`config.mk`:
```
export PLATFORM = asap7
export DESIGN_NAME = store_queue
export DESIGN_NICKNAME = d
export VERILOG_FILES = /design/src/rtl/sq_pkg.sv /design/src/rtl/sq_fwd_merge.sv /design/src/rtl/store_queue.sv
export SDC_FILE = /design/constraint.sdc
export NUM_CORES = 2
export LEC_CHECK = 0
export ABC_AREA = 1
export BUFFER_PORTS_ARGS = -buffer_cell BUFx4_ASAP7_75t_R
export CAP_MARGIN = 20
export CORE_MARGIN = 1
export CORE_UTILIZATION = 58
export CORNER = TC
export CTS_CLUSTER_DIAMETER = 40
export DETAILED_ROUTE_END_ITERATION = 7
export PLACE_DENSITY_LB_ADDON = 0.08
export RECOVER_POWER = 25
export SLEW_MARGIN = 40
export SYNTH_ARGS = -nofsm -noshare
export SYNTH_HDL_FRONTEND = slang
export SYNTH_HIERARCHICAL = 1
export SYNTH_MINIMUM_KEEP_SIZE = 0
export SYNTH_SLANG_ARGS = --single-unit
```
`constraint.sdc`:
```
# times in ps, capacitances in fF
create_clock -name clk_g -period 690 [get_ports clk_g]
set_input_delay 69 -clock clk_g [delete_from_list [all_inputs] [get_ports clk_g]]
set_output_delay 69 -clock clk_g [all_outputs]
set_load 1 [all_outputs]
```
`src/rtl/sq_pkg.sv`:
```
// ---------------------------------------------------------------------------
// sq_pkg
//   Shared types, default sizing and pointer helpers for the store queue.
//   The default localparams describe the standard 32-bit / 8-entry build.
//   The helpers take width arguments, so a store_queue instance built with
//   other parameter values can still use them.
//   No ports (package).
// ---------------------------------------------------------------------------
package sq_pkg;

   localparam int SQ_DATA_WIDTH = 32;
   localparam int SQ_ADDR_WIDTH = 32;
   localparam int SQ_DEPTH      = 8;
   localparam int SQ_BE_W       = SQ_DATA_WIDTH / 8;
   localparam int SQ_OFF_W      = $clog2(SQ_BE_W);
   localparam int SQ_PTR_W      = $clog2(SQ_DEPTH) + 1;

   // Entry layout for the default configuration: word address, raw byte
   // enables and lane-aligned data.
   typedef struct packed {
      logic [SQ_ADDR_WIDTH-SQ_OFF_W-1:0] waddr;
      logic [SQ_BE_W-1:0]                be;
      logic [SQ_DATA_WIDTH-1:0]          data;
   } sq_entry_t;

   // The pointer MSB is a wrap bit.
   typedef logic [SQ_PTR_W-1:0] sq_ptr_t;

   // Entry index: the pointer with its wrap bit dropped.
   function automatic logic [31:0] ptr_idx(input logic [31:0] ptr,
                                           input int unsigned idx_w);
      return ptr & ((32'd1 << idx_w) - 32'd1);
   endfunction

   // The queue is full when the pointers differ only in the wrap bit.
   function automatic logic is_full(input logic [31:0] head,
                                    input logic [31:0] tail,
                                    input int unsigned ptr_w);
      return (head ^ tail) == (32'd1 << (ptr_w - 1));
   endfunction

endpackage

```
`src/rtl/sq_fwd_merge.sv`:
```
// ---------------------------------------------------------------------------
// sq_fwd_merge
//   This block is purely combinational. It merges store bytes in age order
//   for one load lookup. Entries are visited from the oldest (head_idx) to
//   the youngest, so a younger matching byte overwrites an older one.
//   Ports:
//     ld_valid, ld_waddr, ld_be : load lookup (word address, needed bytes)
//     live      : one bit per entry, set when the entry holds a store
//     head_idx  : index of the oldest entry
//     ent_waddr, ent_be, ent_data : contents of every entry
//     fwd_mask, fwd_data, fwd_full : merged result; all outputs are 0
//                                    when ld_valid is low
// ---------------------------------------------------------------------------
module sq_fwd_merge #(
   parameter int DEPTH = 8,
   parameter int WA_W  = 30,
   parameter int BE_W  = 4,
   parameter int IDX_W = $clog2(DEPTH)
) (
   input  logic                             ld_valid,
   input  logic [WA_W-1:0]                  ld_waddr,
   input  logic [BE_W-1:0]                  ld_be,
   input  logic [DEPTH-1:0]                 live,
   input  logic [IDX_W-1:0]                 head_idx,
   input  logic [DEPTH-1:0][WA_W-1:0]       ent_waddr,
   input  logic [DEPTH-1:0][BE_W-1:0]       ent_be,
   input  logic [DEPTH-1:0][8*BE_W-1:0]     ent_data,
   output logic [BE_W-1:0]                  fwd_mask,
   output logic [8*BE_W-1:0]                fwd_data,
   output logic                             fwd_full
);

   always_comb begin
      logic [IDX_W-1:0] idx;
      idx      = '0;
      fwd_mask = '0;
      fwd_data = '0;
      for (int k = 0; k < DEPTH; k++) begin
         // The index sum wraps naturally inside IDX_W bits.
         idx = head_idx + IDX_W'(k);
         if (ld_valid && live[idx] && (ent_waddr[idx] == ld_waddr)) begin
            for (int b = 0; b < BE_W; b++) begin
               if (ent_be[idx][b]) begin
                  fwd_mask[b]       = 1'b1;
                  fwd_data[8*b +: 8] = ent_data[idx][8*b +: 8];
               end
            end
         end
      end
   end

   assign fwd_full = ld_valid && (ld_be != '0) && ((fwd_mask & ld_be) == ld_be);

endmodule

```
`src/rtl/store_queue.sv`:
```
// ---------------------------------------------------------------------------
// store_queue
//   This is a circular queue of speculative and committed stores. It sits
//   between the execute stage and the dcache write port.
//   Three pointers keep order, with head <= cmt <= tail (modulo wrap):
//     head : next entry to drain
//     cmt  : first uncommitted entry
//     tail : next entry to allocate
//   Ports:
//     clk_g, reset (synchronous, active-high), flush (drop uncommitted)
//     st_valid/st_ready/st_addr/st_be/st_wdata : allocate a store
//     commit     : retire the oldest uncommitted store
//     ld_valid/ld_addr/ld_be -> fwd_mask/fwd_data/fwd_full : forwarding
//     drain_req/drain_addr/drain_be/drain_data, drain_ack : dcache drain
//     empty, count : occupancy
// ---------------------------------------------------------------------------
module store_queue
   import sq_pkg::*;
#(
   parameter int DATA_WIDTH = SQ_DATA_WIDTH,
   parameter int ADDR_WIDTH = SQ_ADDR_WIDTH,
   parameter int DEPTH      = SQ_DEPTH,
   parameter int PTR_W      = $clog2(DEPTH) + 1
) (
   input  logic                    clk_g,
   input  logic                    reset,
   input  logic                    flush,
   input  logic                    st_valid,
   output logic                    st_ready,
   input  logic [ADDR_WIDTH-1:0]   st_addr,
   input  logic [DATA_WIDTH/8-1:0] st_be,
   input  logic [DATA_WIDTH-1:0]   st_wdata,
   input  logic                    commit,
   input  logic                    ld_valid,
   input  logic [ADDR_WIDTH-1:0]   ld_addr,
   input  logic [DATA_WIDTH/8-1:0] ld_be,
   output logic [DATA_WIDTH/8-1:0] fwd_mask,
   output logic [DATA_WIDTH-1:0]   fwd_data,
   output logic                    fwd_full,
   output logic                    drain_req,
   output logic [ADDR_WIDTH-1:0]   drain_addr,
   output logic [DATA_WIDTH/8-1:0] drain_be,
   output logic [DATA_WIDTH-1:0]   drain_data,
   input  logic                    drain_ack,
   output logic                    empty,
   output logic [PTR_W-1:0]        count
);

   localparam int BE_W  = DATA_WIDTH / 8;
   localparam int OFF_W = $clog2(BE_W);
   localparam int WA_W  = ADDR_WIDTH - OFF_W;
   localparam int IDX_W = PTR_W - 1;

   typedef struct packed {
      logic [WA_W-1:0]       waddr;
      logic [BE_W-1:0]       be;
      logic [DATA_WIDTH-1:0] data;
   } entry_t;

   entry_t ent_q [DEPTH];
   entry_t ent_d [DEPTH];

   logic [PTR_W-1:0] head_q, head_d;
   logic [PTR_W-1:0] cmt_q,  cmt_d;
   logic [PTR_W-1:0] tail_q, tail_d;

   logic             full;
   logic             alloc;
   logic             do_commit;
   logic             do_drain;
   logic [IDX_W-1:0] head_idx;
   logic [IDX_W-1:0] tail_idx;

   logic [DEPTH-1:0]                 live;
   logic [DEPTH-1:0][WA_W-1:0]       ent_waddr;
   logic [DEPTH-1:0][BE_W-1:0]       ent_be;
   logic [DEPTH-1:0][DATA_WIDTH-1:0] ent_data;

   // The byte-offset address bits are not used for matching or storage.
   logic unused_addr_bits;
   assign unused_addr_bits = &{1'b0, st_addr[OFF_W-1:0], ld_addr[OFF_W-1:0]};

   assign head_idx = IDX_W'(ptr_idx(32'(head_q), IDX_W));
   assign tail_idx = IDX_W'(ptr_idx(32'(tail_q), IDX_W));
   assign full     = is_full(32'(head_q), 32'(tail_q), PTR_W);

   assign st_ready  = !full;
   assign count     = tail_q - head_q;
   assign empty     = (head_q == tail_q);
   assign drain_req = (head_q != cmt_q);

   // A flush drops an allocation in the same cycle.
   assign alloc     = st_valid && st_ready && !flush;
   assign do_commit = commit && (cmt_q != tail_q);
   assign do_drain  = drain_req && drain_ack;

   always_comb begin
      head_d = head_q + PTR_W'(do_drain);
      cmt_d  = cmt_q + PTR_W'(do_commit);
      // A flush pulls tail back to the commit boundary. That boundary
      // includes a commit made in the same cycle.
      tail_d = flush ? cmt_d : (tail_q + PTR_W'(alloc));
   end

   always_ff @(posedge clk_g) begin
      if (reset) begin
         head_q <= '0;
         cmt_q  <= '0;
         tail_q <= '0;
      end else begin
         head_q <= head_d;
         cmt_q  <= cmt_d;
         tail_q <= tail_d;
      end
   end

   generate
      for (genvar gi = 0; gi < DEPTH; gi++) begin : g_entry
         logic [IDX_W-1:0] age;

         always_comb begin
            ent_d[gi] = ent_q[gi];
            if (alloc && (tail_idx == IDX_W'(gi))) begin
               ent_d[gi].waddr = st_addr[ADDR_WIDTH-1:OFF_W];
               ent_d[gi].be    = st_be;
               ent_d[gi].data  = st_wdata;
            end
         end

         always_ff @(posedge clk_g) begin
            if (reset) ent_q[gi] <= '0;
            else       ent_q[gi] <= ent_d[gi];
         end

         // An entry is live when its distance from head is less than count.
         assign age           = IDX_W'(gi) - head_idx;
         assign live[gi]      = ({1'b0, age} < count);
         assign ent_waddr[gi] = ent_q[gi].waddr;
         assign ent_be[gi]    = ent_q[gi].be;
         assign ent_data[gi]  = ent_q[gi].data;
      end
   endgenerate

   assign drain_addr = ADDR_WIDTH'(ent_q[head_idx].waddr) << OFF_W;
   assign drain_be   = ent_q[head_idx].be;
   assign drain_data = ent_q[head_idx].data;

   sq_fwd_merge #(
      .DEPTH (DEPTH),
      .WA_W  (WA_W),
      .BE_W  (BE_W),
      .IDX_W (IDX_W)
   ) u_fwd (
      .ld_valid  (ld_valid),
      .ld_waddr  (ld_addr[ADDR_WIDTH-1:OFF_W]),
      .ld_be     (ld_be),
      .live      (live),
      .head_idx  (head_idx),
      .ent_waddr (ent_waddr),
      .ent_be    (ent_be),
      .ent_data  (ent_data),
      .fwd_mask  (fwd_mask),
      .fwd_data  (fwd_data),
      .fwd_full  (fwd_full)
   );

endmodule

```
======== After elaboration in Yosys (flattened, before gate mapping) ========
Memories as Yosys holds them, arrays and structs flattened. A register that Yosys moved wholly into a read port is not among the register bits.
Index checks and enable logic that the tools add are counted.
Widths: inputs -> output; s select.
storage, ports and cells
  memories ................................ 1
  input port bits ......................... 111
  word-level logic and storage cells ...... 268
  register bits ........................... 12
  output and inout port bits .............. 112
  memory bits (writable) .................. 528
memories
  memory  words  bits a word  rd ports  clocked after Yosys merged registers in  write ports  RTL line           source
  ent_q   8      66           9         1                                        8            store_queue.sv:60  entry_t ent_q [DEPTH];
cells by class
  muxes and demuxes ....................... 165
  reductions and logical operators ........ 34
  add/sub/neg operators ................... 19
  equal/unequal tests ..................... 20
  magnitude comparators ................... 16
  bitwise logic cells ..................... 10
operators by type and width
  operator             count
  $mux 66              16
  $bmux 32 s3          8
  $bmux 30 s3          8
  $mux 32              16
  $mux 8               32
  $eq 30x30->1         8
  $mux 30              8
  $bmux 4 s3           8
  $mux 4               17
  $mux 1               43
  $lt 3x4->1           8
  $lt 3x4->1 const B   8
  $logic_and 1x1->1    30
  $bmux 1 s3           8
  $add 3x3->3 const B  4
  $add 4x1->4          3
  $eq 3x3->1 const B   4
  $sub 3x3->3 const A  4
  $eq 4x4->1           2
  $ne 4x4->1           2
  $or 1x1->1           8
  $add 3x2->3 const B  2
  $eq 3x2->1 const B   2
  $sub 1x3->3 const A  2
  other kinds (11)     13

======== Logic depth before layout (Yosys ltp) ========
  word-level depth ........................ 24
  depth in mapped cells ................... 26

======== Hierarchy ========
Netlist, hierarchy kept.
modules (own cells, without submodules)
  module        cells each  area an instance (um^2)  instances
  sq_fwd_merge  7,265       690.465                  1
  store_queue   3,818       428.681                  1

======== Worst setup path after synthesis ========
No wires, ideal clock.
  path type ............................... flip-flop to output port
  start ................................... register head_q[1]
  end ..................................... output port fwd_data[22]
  data required time ...................... 621.0 ps
  path buffers ............................ 8
  stages on the path, launching flop included .. 23
  path slack .............................. 16.3 ps
  arrival ................................. 604.7 ps
  cell sequence ........................... DFFHQNx1 -> BUFx3 -> INVx1 -> BUFx2 -> BUFx2 -> BUFx6f -> NOR2x1 -> XOR2x2 -> BUFx3 -> BUFx2 -> AND3x1 -> OAI21x1 -> NAND2x1 -> OAI21x1 -> NOR2x1 -> NAND2x1 -> NOR2x1 -> NAND2x1 -> OR2x2 -> BUFx2 -> BUFx2 -> AO21x1 -> OAI21x1
between the ends
  word-level cells in the longest chain between the ends .. 21
ends and longest elaborated chain
  item                            RTL line            source
  start: declaration              store_queue.sv:63   logic [PTR_W-1:0] head_q, head_d;
  start signal: assignment        store_queue.sv:107  head_q <= '0;
  start signal: assignment        store_queue.sv:111  head_q <= head_d;
  $sub 1x3->3 *                   store_queue.sv:136  assign age = IDX_W'(gi) - head_idx;
  named net g_entry[1].age[1]     store_queue.sv:119  logic [IDX_W-1:0] age;
  $lt 3x4->1 *                    store_queue.sv:137  assign live[gi] = ({1'b0, age} < count);
  $bmux 1 s3                      sq_fwd_merge.sv:41  if (ld_valid && live[idx] && (ent_waddr[idx] == ld_waddr)) begin
  $mux 1 (implied by the code)    sq_fwd_merge.sv:41
  $logic_and 1x1->1 (2 in a row)  sq_fwd_merge.sv:41
  $mux 32                         sq_fwd_merge.sv:41
  $mux 8                          sq_fwd_merge.sv:43  if (ent_be[idx][b]) begin
  [5 not listed]                  -
  $mux 8                          sq_fwd_merge.sv:43
  $mux 32                         sq_fwd_merge.sv:41
  $mux 8                          sq_fwd_merge.sv:43
  $mux 32                         sq_fwd_merge.sv:41
  $mux 8                          sq_fwd_merge.sv:43
  $mux 32                         sq_fwd_merge.sv:41
  $mux 8                          sq_fwd_merge.sv:43
  $mux 32 *                       sq_fwd_merge.sv:41
  end: declaration                store_queue.sv:38   output logic [DATA_WIDTH-1:0] fwd_data,
The timed path passes the listed nets; every way through them passes the cells marked *. The select of a mux whose other input is x is not followed.

======== Final worst setup path ========
  start ................................... register head_q[0]
  end ..................................... output port fwd_data[22]
between the ends
  word-level cells in the longest chain between the ends .. 21
ends and longest elaborated chain
  item                                       RTL line            source
  $sub 4x4->4, or another cell as far along  store_queue.sv:88   assign count = tail_q - head_q;
  $lt 3x4->1                                 store_queue.sv:137
  $bmux 1 s3                                 sq_fwd_merge.sv:41
  $mux 1 (implied by the code)               sq_fwd_merge.sv:41
  $logic_and 1x1->1 (2 in a row)             sq_fwd_merge.sv:41
  $mux 32                                    sq_fwd_merge.sv:41
  $mux 8                                     sq_fwd_merge.sv:43
  $mux 32                                    sq_fwd_merge.sv:41
  [4 not listed]                             -
  $mux 8                                     sq_fwd_merge.sv:43
  $mux 32                                    sq_fwd_merge.sv:41
  $mux 8                                     sq_fwd_merge.sv:43
  $mux 32                                    sq_fwd_merge.sv:41
  $mux 8                                     sq_fwd_merge.sv:43
  $mux 32                                    sq_fwd_merge.sv:41
  $mux 8                                     sq_fwd_merge.sv:43
  $mux 32 *                                  sq_fwd_merge.sv:41
Mark *: on every way between the ends. The rest lies on a longest branch, timed or not. The select of a mux whose other input is x is not followed.

==> metrics.sh <==
DR.PASS1.ITERS=6
STARTPOINT_TYPE='flop'
CLOCKBUFFERDEPTH=3
GRT_START_MAX_NET_PINS=126
CLK_PIN_SLEW_WORST_PATHS_PS=17
DIE_WIDTH_UM=45.9
DRT.ANTENNA.VIOLATING_NETS=0
TRITONCTS.NUM_BUFFERS=35
XOR_XNOR_SHARE_OF_THE_SYNTHESIZED_AREA_PCT=0.890
VIA_DENSITY=8.46
IR_WORST_VDD_uV=2910
REQUIRED_TIME_OF_THE_CRITICAL_PATH_PS=621
SYNTH.TOP_CELLS.BY_AREA='AO21x1, DFFHQNx1, NAND2x1'
HOLD-WORST-SLACK_PS=15.0
FIRST_GLOBAL_VIAS=87600
ROUTED-VIA-COUNT=102000
PERIOD_UTILIZATION_POST_ROUTE_PCT=120
GR-MAX-USAGE-LAYER='M2'
SYN_AREA_MM2=0.00112
YS_SEQ_ELEMENTS=540
GRT_SETUP_UNREPAIRED='yes'
POST_SYNTH_NUM_CELL_TYPES=41
CRIT_FANOUT=88
START_UTIL_PCT=58.4
CTS-ROOT-BUF='BUFx16f'
SYNTH_COMB_AREA_LEADER='simple AND/OR/NAND/NOR gates'
YOSYSTOPAREACELLSHARE_PCT=14.5
ROUTEDWLPERCELL_UM=3.20
WIRELENGTH_M2_MM=12.4
DESIGN.CORE.AREA_MM2=0.00192
DRCVIOLATIONCOUNT=0
ASR_FLOP_RATIO_SYNTH_PCT=0
GLOBALPLACE.CONGESTION=0.731
SYNTH-WARNING-COUNT=33
MAX_FREQ_MHz=1210
FIN_WS_PS=-137
ROWS=162
CRITICAL_PATH_ARRIVAL_PS=758
SETUP.WORST_PATH.CLASS='reg2out'
DRT-INITIAL-DRC-COUNT=2119
SYNTHADDERAREAFRAC_PCT=0.0704
SYNTHESIZED_AREA_PER_CELL_UM2=0.101
POWER_PER_CELL_AREA_mW_PER_MM2=5550
LEAKAGEPOWER_nW=1390
VIOLATED_CHECKS='slew limit, setup timing'
GRT_USE_M3_PCT=38.6
PORT-BUFFER-COUNT=216
SYNTHTOPCELLSBYCOUNT='AO21x1, NAND2x1, NOR2x1, INVx1, AOI21x1'
CLOCK_SKEW_PS=8.34
GRT_UTIL_M4_PCT=14.4
GRT.M2_USAGE_PCT=47.2
SYNTH-COMPOUND-AREA-SHARE_PCT=36.9
DETAILROUTE.WIRELENGTH.M4_MM=8.30
DRV_CAP=0
DIE_HEIGHT_UM=45.9
SLEW_VIOL_FINAL=58
MIN_PERIOD_PS=827
FINAL_LAYOUT_SIZE_SUFFIX_GT1_SHARE_PCT=22.9
FIN_HOLD_VIOLS=0
GRT_OVERFLOW=0
TIGHTESTPINTRANSITION_PS=364
SETUP.WORST_PATH.END_CLASS='output port'
RUN_STATUS='complete, but fails checks'
TRITONCTS_NUM_SINKS=540
FINAL_NET_COUNT=11800
FINALWIRELENGTH_MM=38.8
SEQUENTIAL_CELL_AREA_FRACTION_IN_THE_YOSYS_REPORT_PCT=14.1
WORST_HOLD_PATH_TYPE='in2reg'
M3_WIRELENGTH_MM=16.8
NFILLCELLS=11100
DIE_OUTLINE_AREA_MM2=0.00211
POSTSYNTH.TOPFLOPCELL='DFFHQNx1'
SETUP-VIOLATIONS-FINAL=37
SYNTHESIS.INSTANCES=11100
POST_SYNTHESIS_SHARE_OF_CELL_AREA_SPENT_ON_AND_OR_NAND_AND_NOR_GATES_PCT=37.3
FINALPOWER_mW=6.91
MAXSLEWHEADROOM_PCT=-13.9
DOMINANT_CELL_BY_COUNT_IN_THE_SYNTHESIZED_NETLIST='AO21x1'
CLOCK_TREE_FROM_TRITONCTS='built'
GRT_USE_TOTAL_PCT=21.1
WORST_SKEW_PAIR.LATE_LATENCY_PS=90
ANTENNA-DIODE-COUNT=0
SYNTH_AREA_LEADER_CELL='AO21x1'
HTREEDEPTH=2
AREA_GROWTH_SYN_TO_LAYOUT_PCT=11.1
PIN_COUNT=223
DP_HPWL_MM=29.7
WIRE_LENGTH_OF_THE_FIRST_GLOBAL_ROUTING_PASS_MM=54.1
[metal layers]
layer / up-vias / share of wire [%]
M7: - / 0
M6: 0 / 0.43
M5: 68 / 2.8
M4: 676 / 21
M3: 8684 / 43
M2: 55000 / 32
M1: 37900 / -
[power breakdown]
group	switching (mW)	internal, mW	total [mW]	leakage (nW)
sequential	0.0181	0.978	0.996	119
clock	0.401	0.565	0.966	29.6
combinational	2.88	2.06	4.95	1240
total	3.30	3.60	6.91	1390
[layout by cell type (no fill, tap or decap), types with 3 or more instances in the layout]
| cell | Yosys | final |
|---|---|---|
| DFFHQNx1 | 540 | 537 |
| XNOR2x2 | 8 | 8 |
| INVx6 | 0 | 3 |
| NAND2x2 | 14 | 26 |
| NOR2x1 | 1298 | 1281 |
| BUFx4f | 34 | 51 |
| INVx3 | 1 | 11 |
| OAI21x1 | 832 | 832 |
| NOR3x1 | 64 | 64 |
| INVx2 | 9 | 5 |
| BUFx6f | 42 | 232 |
| CKINVDCx5p33 | 0 | 3 |
| BUFx2 | 652 | 43 |
| BUFx24 | 0 | 46 |
| AND3x2 | 181 | 182 |
| AO32x1 | 29 | 29 |
| BUFx4 | 7 | 182 |
| OR2x2 | 78 | 77 |
| AOI211x1 | 41 | 41 |
| XOR2x2 | 53 | 53 |
| AND2x2 | 491 | 491 |
| BUFx10 | 0 | 27 |
| NAND2x1 | 1365 | 1353 |
| INVx1 | 1012 | 1003 |
| AOI21x1 | 1005 | 1005 |
| AND3x1 | 410 | 409 |
| NAND3x1 | 167 | 163 |
| NOR3x2 | 4 | 4 |
| INVx5 | 0 | 4 |
| DFFHQNx3 | 0 | 3 |
| AO21x1 | 1858 | 1857 |
| NOR2x2 | 10 | 27 |
| OA21x2 | 248 | 248 |
| MAJx2 | 6 | 6 |
| NAND3x2 | 2 | 6 |
| INVx4 | 0 | 5 |
| BUFx3 | 163 | 867 |
| OR3x1 | 433 | 433 |
| BUFx12f | 4 | 34 |
| BUFx16f | 0 | 26 |
[flip-flops by register name, indices dropped and copies added (netlist names)]
name    flops
cmt_q       4
ent_q     528
head_q      4
tail_q      4
[kinds of logic (layout without fill, tap and decap cells)]
| family | count (synthesis) | after routing |
|---|---|---|
| xor+xnor | 62 | 62 |
| fa+ha+maj | 6 | 6 |
| buf+inv | 1936 | 2553 |
| other cells | 1 | 2 |
| flops | 540 | 540 |
| simple gates | 4522 | 4522 |
| compound gates | 4016 | 4016 |
[worst paths after layout]
| path | startpoint | to | slack, ps | depth (start not counted) |
|---|---|---|---|---|
| hold reg to reg | ent_q[7][39]$_SDFFE_PP0P_ | ent_q[7][39]$_SDFFE_PP0P_ | 53 | 1 |
| hold / removal | st_wdata[17] | ent_q[3][17]$_SDFFE_PP0P_ | 15 | 2 |
| setup / recovery | head_q[0]$_SDFF_PP0_ | fwd_data[22] | -137 | 19 |
| setup reg to reg | head_q[0]$_SDFF_PP0_ | ent_q[3][14]$_SDFFE_PP0P_ | 9 | 11 |
[layout make-up]
class	instances	area (µm²)	share of cell area (%)
Multi-Input combinational cell	8606	844	67.9
Timing Repair Buffer	1466	164	13.2
Sequential cell	540	158	12.7
Inverter	1022	45.7	3.68
Clock buffer	46	16.9	1.36
Tap cell	406	11.8	0.952
Clock inverter	17	3.21	0.258
Timing Repair inverter	2	0.219	0.0176
Tie cell	2	0.0875	0.00703
[through the flow]
stage          TNS [ps]  utilization (%)  setup WS (ps)  std cells  area (µm²)
2_1_floorplan         0                -           16.3      11100        1120
3_3_place_gp       -602             62.2          -26.8      11900        1190
4_1_cts           -3835             64.1           -110      12100        1230
6_report          -4217             64.8           -137      12100        1240
3_5_place_dp       -694             62.4          -27.6      11900        1200
5_1_grt           -4730             64.8           -135      12100        1240
[timing repair]
action / in CTS / in global routing
hold buffers: 18 / 0
gates resized for setup: 132 / 105
setup endpoints to repair: 37 / 37
setup buffers: 30 / 22
hold endpoints to repair: 18 / 0
pin swaps: 44 / 96
gates cloned: 9 / 6
[critical path, cell delays in order (launching register included)]
cell,delay (ps)
DFFHQNx3,66
BUFx6f,25
INVx13,12
BUFx10,36
BUFx10,65
BUFx12f,36
BUFx24,41
NAND2x1,37
OA21x2,28
AND2x2,22
AOI21x1,13
AND2x2,25
AO21x1,26
NOR3x1,16
NOR2x1,14
OAI21x1,12
NAND2x1,12
AOI21x1,14
OAI21x1,22
BUFx4,36
No activity file was read; power rests on OpenSTA's default activity.
